## src/rtl/instr_fetch_unit.sv

```systemverilog
// Instruction fetch stage: PC register, instruction-memory read handshake with timeout,
// instruction register and next-PC selection for jump / taken branch / sequential flow.
module instr_fetch_unit #(
   parameter logic [31:0] RESET_PC = 32'h0000_0000,
   parameter int          TIMEOUT  = 16
) (
   input  logic        clk,
   input  logic        rst,
   output logic        imem_req,
   output logic [31:0] imem_addr,
   input  logic [31:0] imem_rdata,
   input  logic        imem_ready,
   output logic [31:0] instr,
   output logic [5:0]  opcode,
   output logic [5:0]  funct,
   output logic        instr_valid,
   input  logic        exec_done,
   input  logic        branch,
   input  logic        jump,
   input  logic        br_cond,
   output logic [31:0] pc,
   output logic [31:0] pc_plus4,
   output logic        fetch_err
);

   typedef enum logic [1:0] {
      S_IDLE,
      S_FETCH,
      S_HOLD,
      S_ERR
   } state_t;

   localparam logic [31:0] RESET_PC_ALIGNED = {RESET_PC[31:2], 2'b00};
   localparam logic [7:0]  TIMEOUT_W        = 8'(TIMEOUT);

   state_t      state_q, state_d;
   logic [31:0] pc_q, pc_d;
   logic [31:0] instr_q, instr_d;
   logic [7:0]  wait_q, wait_d;

   logic [31:0] seq_pc;
   logic [31:0] jump_target;
   logic [31:0] branch_target;
   logic [7:0]  wait_inc;

   assign seq_pc        = pc_q + 32'd4;
   assign jump_target   = {seq_pc[31:28], instr_q[25:0], 2'b00};
   assign branch_target = seq_pc + {{14{instr_q[15]}}, instr_q[15:0], 2'b00};
   assign wait_inc      = wait_q + 8'd1;

   always_ff @(posedge clk) begin
      if (rst) begin
         state_q <= S_IDLE;
         pc_q    <= RESET_PC_ALIGNED;
         instr_q <= 32'd0;
         wait_q  <= 8'd0;
      end else begin
         state_q <= state_d;
         pc_q    <= pc_d;
         instr_q <= instr_d;
         wait_q  <= wait_d;
      end
   end

   always_comb begin
      state_d = state_q;
      pc_d    = pc_q;
      instr_d = instr_q;
      wait_d  = wait_q;
      case (state_q)
         S_IDLE: begin
            state_d = S_FETCH;
            wait_d  = 8'd0;
         end
         S_FETCH: begin
            // A response on the timeout edge still wins over the fault.
            if (imem_ready) begin
               instr_d = imem_rdata;
               state_d = S_HOLD;
               wait_d  = 8'd0;
            end else begin
               wait_d = wait_inc;
               if (wait_inc == TIMEOUT_W) begin
                  state_d = S_ERR;
               end
            end
         end
         S_HOLD: begin
            if (exec_done) begin
               state_d = S_FETCH;
               wait_d  = 8'd0;
               // Jump checked first: the control unit raises branch alongside J.
               if (jump) begin
                  pc_d = jump_target;
               end else if (branch && br_cond) begin
                  pc_d = branch_target;
               end else begin
                  pc_d = seq_pc;
               end
            end
         end
         default: begin
            state_d = S_ERR;
         end
      endcase
   end

   assign imem_req    = (state_q == S_FETCH);
   assign imem_addr   = pc_q;
   assign instr_valid = (state_q == S_HOLD);
   assign fetch_err   = (state_q == S_ERR);
   assign instr       = instr_q;
   assign opcode      = instr_q[31:26];
   assign funct       = instr_q[5:0];
   assign pc          = pc_q;
   assign pc_plus4    = seq_pc;

endmodule
```

## config.mk

```make
export PLATFORM = asap7
export DESIGN_NAME = instr_fetch_unit
export DESIGN_NICKNAME = d
export VERILOG_FILES = /design/src/rtl/instr_fetch_unit.sv
export SDC_FILE = /design/constraint.sdc
export NUM_CORES = 1
export LEC_CHECK = 0
export ABC_AREA = 1
export BUFFER_PORTS_ARGS = -buffer_cell BUFx4_ASAP7_75t_R
export CORE_MARGIN = 0.75
export CORE_UTILIZATION = 45
export CORNER = BC
export DETAILED_ROUTE_END_ITERATION = 8
export HOLD_SLACK_MARGIN = 15.0
export PLACE_DENSITY = 0.69
export SYNTH_ARGS = -nofsm -noshare
export SYNTH_HDL_FRONTEND = slang
export SYNTH_SLANG_ARGS = --single-unit
```

## constraint.sdc

```tcl
# times in ps, capacitances in fF
create_clock -name clk -period 365 [get_ports clk]
set_input_delay 36.5 -clock clk [delete_from_list [all_inputs] [get_ports clk]]
set_output_delay 36.5 -clock clk [all_outputs]
set_load 2 [all_outputs]
```

==> impl_metrics.ini, run 1 <==
[yosys]
post_synth_most_frequent_cells = INVx1, NAND2x1, NOR2x1
synth_sequential_area_ratio = 0.194
compound_gate_portion_of_the_synthesized_area = 0.294
synthXorXnorAreaFrac = 0.0688
top_area_cells_in_the_synthesized_netlist = DFFHQNx1, NAND2x1, NOR2x1
yosys_register_bits = 72
synth-adder-area-share = 0.00497
syn-instance-count = 1000
synth.most_common_cell = INVx1
synth_top_area_frac = 0.194
post_synth_num_cell_types = 37
yosys_warnings = 1
postSynthAreaPerCell_um2 = 0.108
synth_comb_area_leader = simple AND/OR/NAND/NOR gates
synth_simple_gate_area_frac = 0.311
synth_flop_cell = DFFHQNx1
yosys.area.top_type = DFFHQNx1
synthesis.area_um2 = 108
asyncSetResetFlopFracSynth = 0

[floorplan]
num_rows = 57
floorplan.core_area_um2 = 239
num_io_pins = 182
floorplan.die.width_um = 17.0
initial_core_util = 0.455
fp.dieH_um = 17.0
floorplan.die_area_um2 = 290

[placement]
place_ws_ps = 10.0
detailed_place.area_um2 = 126
gp_congestion = 0.574
dpl.hpwl_um = 2190
placement.io_buffers = 175

[global_route]
global_route_wire_length_before_repair_um = 4190
grt_max_degree = 48
first_global_vias = 8250
grt_util_all_layers = 0.117
gr-total-overflow = 0

[critical_path]
max_stage_delay_ps = 53
worst-path-max-fanout = 5
critical-path-top-cell-by-count = NOR2x1
wp_data_arrival_ps = 388
critical_path_buf_inv_count = 2
required_ps = 401
path_delay_family = simple AND/OR/NAND/NOR gates
setup.worst_path.class = flip-flop to flip-flop
timing.critical_path.cells = NOR2x1 -> AND2x2 -> INVx1 -> NOR2x1 -> NAND2x1 -> NAND2x1 -> AOI21x1 -> NOR2x1 -> BUFx3 -> NAND3x1 -> NOR2x1 -> AOI21x1 -> AND3x1 -> NOR2x1 -> AO21x1 -> AOI21x1
critPathCaptureType = flip-flop
worstSetupStartpointType = flip-flop
critical-path-slowest-cell = DFFHQNx2

[routing]
wl_m3_um = 1280
m4_wirelength_um = 329
drt_pre_antenna_iters = 3
drc = 0
routed_via_density = 6.91
wl_um = 2770
route.detailed.wl_per_inst_um = 2.14
first_iter_violations = 166
final_antenna_net_count = 0
routed-via-count = 8930
routedLengthm2_um = 1070

[sta]
final-hold-violation-count = 0
setup_viol_count_final = 0
tightest_slew_ps = 138
clock.fmax_ghz = 2.84
maxSlewHeadroom = 0.570
final_max_slew_viol_count = 0
final_period_minus_worst_setup_slack_ps = 352
clock-skew-final_ps = 3.19
setup_slack_of_the_critical_path_after_layout_ps = 12.9
post-route-period-util = 0.965
fin_tns_setup_ps = 0

[layout]
utilization = 0.549
fillCellCount = 1295
final_area_um2 = 131
antenna-diode-count = 0
area_growth_pct = 20.8
num-nets-final = 1214
layout-drive-gt1-share = 0.376

[clock_tree]
cts-htree-levels = 3
cts_buffers = 9
cts-root-buf = BUFx4
clk_pin_slew_ps = 20
insertion_delay_to_the_later_sink_of_the_worst_skew_pair_ps = 49
tritoncts_num_sinks = 72
cts_tree = done
clock_tree.buffer_depth = 2

[hold_path]
hold_wc_path_type = primary input to flip-flop

[power_and_ir_drop]
power-per-cell-area_nw_per_um2 = 6390
p_total_mw = 0.837
power.switching_mw = 0.283
share_seq_of_total_power = 0.398
internal_power_mw = 0.554
switching_share = 0.338
static-leakage-power_nw = 90.3
share_clk_of_total_power = 0.286
power.combinational.fraction = 0.317
ir_worst_vdd_v = 0.00230

[outcome]
run_status = finished clean

[job]
drv_cap = 0
-- repair_timing --
action                                  4_1_cts  5_1_grt
setup buffers                                 0        4
endpoints found under the setup margin        0       10
hold buffers                                 35        0
resized for setup                             0        7
endpoints found under the hold margin        35        0
-- layout by cell type, fill, tap and decap left out, types with 9 or more instances in the layout --
master    count
BUFx4       184
BUFx3        27
NAND2x2      10
AND2x2       32
AO21x1       63
NAND2x1     140
NAND3x1      22
INVx1       162
BUFx2        35
NOR2x2       17
OA211x2      35
XOR2x2       35
OAI21x1      65
OA21x2       38
AOI21x1      65
DFFHQNx1     69
AND3x1       16
NOR2x1       87
INVx2         9
-- sequential cells by signal (all words and copies together) (netlist names) --
signal     count
state_q        2
imem_addr     30
instr         32
wait_q         8
-- final cells by class --
class                   instances  area (um^2)  share of cell area
multi-input cells             676         74.1               0.565
repair buffers                237         22.8               0.174
flip-flops and latches         72         21.0               0.161
well taps                     114         3.32              0.0254
clock inverters                 5        0.437             0.00334
inverters                     171         7.61              0.0581
clock buffers                  11         1.47              0.0112
tie cells                       6        0.262             0.00200
-- logic make-up (layout without fill, tap and decap cells) --
logic type,count (synthesis),after routing
buffers and inverters,251,424
XOR/XNOR,46,46
other,1,6
flip-flops,72,72
AO/OA/AOI/OAI,288,288
AND/OR/NAND/NOR,339,339
adder cells (fa/ha/maj),3,3
-- metrics by stage --
stage | cells | hold slack (ps)
5_1_grt | 1292 | 19.3
2_1_floorplan | 1005 | 37.8
3_5_place_dp | 1237 | 45.4
4_1_cts | 1288 | 19.4
6_report | 1292 | 21.9
3_3_place_gp | 1237 | 44.4
-- power by group through the flow --
stage,logic (mW),clock network (mW),registers [mW]
floorplan,0.190,0,0.343
global placement,0.255,0,0.345
detailed placement,0.256,0,0.344
CTS,0.265,0.243,0.333
global route,0.276,0.250,0.334
finish,0.265,0.239,0.333
-- tightest hold or removal path: stages --
cell and delay, ps:
BUFx2 10, BUFx4 17, OA211x2 21
-- path summary, 6_finish.rpt --
| check | slack, ps | to | start | depth (start not counted) |
|---|---|---|---|---|
| setup / recovery | 13 | imem_addr[23] | imem_addr[13] | 16 |
| hold / removal | 22 | instr[4] | imem_rdata[4] | 3 |
| setup reg to reg | 13 | imem_addr[23] | imem_addr[13] | 16 |
| hold reg to reg | 45 | wait_q[1] | wait_q[1] | 2 |
-- routing by layer --
metal | global-route usage | part of all wire | vias up
M1 | - | - | 3487
M7 | 0 | 0 | -
M6 | 0 | 0 | 0
M4 | 0.0407 | 0.12 | 123
M5 | 0.0244 | 0.031 | 0
M3 | 0.228 | 0.46 | 558
M2 | 0.276 | 0.39 | 4762
(Power assumes the default switching activity.)
==> inputs of run 2 (changes only) <==
- ABC_AREA: 1 -> 0
- CORE_UTILIZATION: 45 -> 40
- PLACE_DENSITY: 0.69 -> unset
==> run 2 against run 1 <==
Net effect: the run now ends with negative setup slack unresolved; die area is 15% higher; combinational power is 15% higher; core utilization is 3.2 points lower; non-clock buffer count is 114 higher; clock skew is 2.0 ps higher; critical path type unchanged.
==> impl_metrics.ini, run 2 <==
[layout]
area_growth_pct = 27.1
antenna-diode-count = 0
commonest_cells_after_routing_fill_and_taps_aside = BUFx4, BUFx3, INVx1
layout-drive-gt1-share = 0.513
layout_commonest_cell = BUFx4
num-nets-final = 1286
multi_input_comb_area_um2 = 76.9
largest_register_ffs = 32
fillCellCount = 1519
register_area_um2 = 21.0

[sta]
setup_viol_count_final = 13
unrepaired_setup_endpoints_after_global_routing = true
clock.fmax_ghz = 2.61
setup_slack_of_the_critical_path_after_layout_ps = -18.4
final-hold-violation-count = 0
timing.hold.ws_ps = 18.7
final_period_minus_worst_setup_slack_ps = 383
clock-skew-final_ps = 5.23
maxSlewHeadroom = 0.580
tightest_slew_ps = 134
final_max_slew_viol_count = 0
fin_tns_setup_ps = -113
post-route-period-util = 1.05

[critical_path]
setup.worst_path.class = flip-flop to flip-flop
regToRegStartpoint = imem_addr[2]
worstRegToRegCells = 15
required_ps = 407
reg2reg_slack_ps = -18
worstSetupStartpoint = imem_addr[2]
worstSetupStartpointType = flip-flop
worst-path-max-fanout = 6
timing.critical_path.to = imem_addr[31]
r2r-end = imem_addr[31]
critPathCaptureType = flip-flop
wp_data_arrival_ps = 426

[yosys]
synth_top_area_frac = 0.187
synth.most_common_cell = BUFx2
yosys_warnings = 1
post_synth_num_cell_types = 49
post_synth_most_frequent_cells = BUFx2, INVx1, AO21x1, DFFHQNx1, NAND2x1
postSynthAreaPerCell_um2 = 0.111
synth_flop_cell = DFFHQNx1
syn-instance-count = 1009
yosys.area.top_type = DFFHQNx1
top_area_cells_in_the_synthesized_netlist = DFFHQNx1, BUFx2, XNOR2x2
yosys_register_bits = 72
asyncSetResetFlopFracSynth = 0
synthesis.area_um2 = 112
synth_sequential_area_ratio = 0.187

[floorplan]
floorplan.die_area_um2 = 333
num_rows = 61
floorplan.die.width_um = 18.3
floorplan.core_area_um2 = 276
num_io_pins = 182
fp.dieH_um = 18.3
initial_core_util = 0.407

[power_and_ir_drop]
ir_worst_vdd_v = 0.00213
p_total_mw = 0.898
static-leakage-power_nw = 111
power.switching_mw = 0.307
share_seq_of_total_power = 0.377
share_clk_of_total_power = 0.284
switching_share = 0.342
power-per-cell-area_nw_per_um2 = 6300
power.combinational.fraction = 0.339
internal_power_mw = 0.592

[routing]
first_iter_violations = 237
final_antenna_net_count = 0
routedLengthm2_um = 1260
m4_wirelength_um = 318
wl_um = 3150
drc = 0
routed_via_density = 7.47
routed-via-count = 10300
drt_pre_antenna_iters = 4
wl_m3_um = 1510
route.detailed.wl_per_inst_um = 2.30

[global_route]
global_route_wire_length_before_repair_um = 4790
gr-total-overflow = 0
first_global_vias = 9194
grt_max_degree = 34
grt_util_all_layers = 0.111

[clock_tree]
clk_pin_slew_ps = 24
cts-htree-levels = 3
cts_buffers = 9
cts_tree = done
cts-root-buf = BUFx4
clock_tree.buffer_depth = 2
insertion_delay_to_the_later_sink_of_the_worst_skew_pair_ps = 52
tritoncts_num_sinks = 72

[placement]
gp_congestion = 0.573
dpl.hpwl_um = 2360
placement.io_buffers = 175

[job]
drv_cap = 0

[hold_path]
worst_hold_startpoint = imem_rdata[10]
hold_wc_path_type = primary input to flip-flop

[outcome]
failed_checks = negative setup slack
run_status = complete, but fails checks
[run 2: changes by cell type in the layout (fill, tap and decap cells not counted), sizes merged, moves of 30 or more]
cell / before / now
OAI21: 65 / 18
BUF: 248 / 361
NAND2: 150 / 66
OR3: 1 / 56
OR2: 0 / 30
NOR2: 104 / 45
AND3: 16 / 46
AOI21: 65 / 15
INV: 176 / 111
XNOR2: 5 / 45
XOR2: 41 / 7
[run 2: worst min path at each step]
stage	slack, ps	to	depth (start not counted)
after floorplan	48	instr[0]	1
after global placement	51	wait_q[5]	2
after detailed placement	51	wait_q[5]	2
after CTS	18	instr[31]	3
after global routing	16	instr[8]	3
final	19	instr[10]	3
[run 2: power groups by stage]
stage,Clock [mW],Sequential (mW),Combinational [mW]
global placement,0,0.351,0.293
global route,0.267,0.340,0.317
floorplan,0,0.340,0.223
detailed placement,0,0.351,0.294
finish,0.255,0.339,0.305
CTS,0.257,0.339,0.305
[run 2: repair_timing]
action	in CTS	in global routing
endpoints found under the setup margin	23	26
pin swaps	19	16
setup buffers	10	2
hold buffers	34	0
resized for setup	11	5
endpoints found under the hold margin	46	0
cloned	2	0
[run 2: kinds of logic (layout without fill, tap and decap cells)]
| logic type | count (synthesis) | count (layout) | share of synthesized area |
|---|---|---|---|
| adder cells (fa/ha/maj) | 3 | 3 | 0.00480 |
| other | 1 | 6 | 0.000390 |
| buffers and inverters | 240 | 476 | 0.132 |
| AO/OA/AOI/OAI | 291 | 291 | 0.310 |
| flip-flops | 72 | 72 | 0.187 |
| XOR/XNOR | 52 | 52 | 0.0743 |
| AND/OR/NAND/NOR | 350 | 350 | 0.291 |
[run 2: cell type report]
| class | instances | share of cell area |
|---|---|---|
| Multi-Input combinational cell | 696 | 0.539 |
| Timing Repair Buffer | 351 | 0.233 |
| Sequential cell | 72 | 0.147 |
| Inverter | 109 | 0.0341 |
| Tap cell | 122 | 0.0249 |
| Clock inverter | 6 | 0.0104 |
| Clock buffer | 10 | 0.00950 |
| Tie cell | 6 | 0.00184 |
[run 2: critical path: stages, from the launching register on]
cell	delay, ps
DFFHQNx1	46
XNOR2x2	31
FAx1	17
BUFx3	20
FAx1	16
BUFx3	22
OA21x2	17
AO221x1	22
AO222x2	29
OA211x2	24
OA21x2	19
OA211x2	26
OR3x1	25
OR3x1	25
NAND3x1	10
AND3x2	22
[run 2: routing by layer]
layer / global-route usage / vias to the layer above / part of all wire
M1: - / 3960 / -
M2: 0.263 / 5524 / 0.40
M3: 0.223 / 669 / 0.48
M4: 0.0349 / 101 / 0.10
M5: 0.0190 / 0 / 0.023
M6: 0 / 0 / 0
M7: 0 / - / 0
[run 2: per-stage QoR]
step                      setup slack, ps  cells  utilization  area (um^2)
after floorplan                     -62.1   1014            -          113
after global placement              -26.1   1309        0.492          136
after detailed placement            -32.7   1309        0.492          136
after CTS                           -17.2   1370        0.516          142
after global routing                -24.4   1372        0.518          143
final                               -18.4   1372        0.518          143
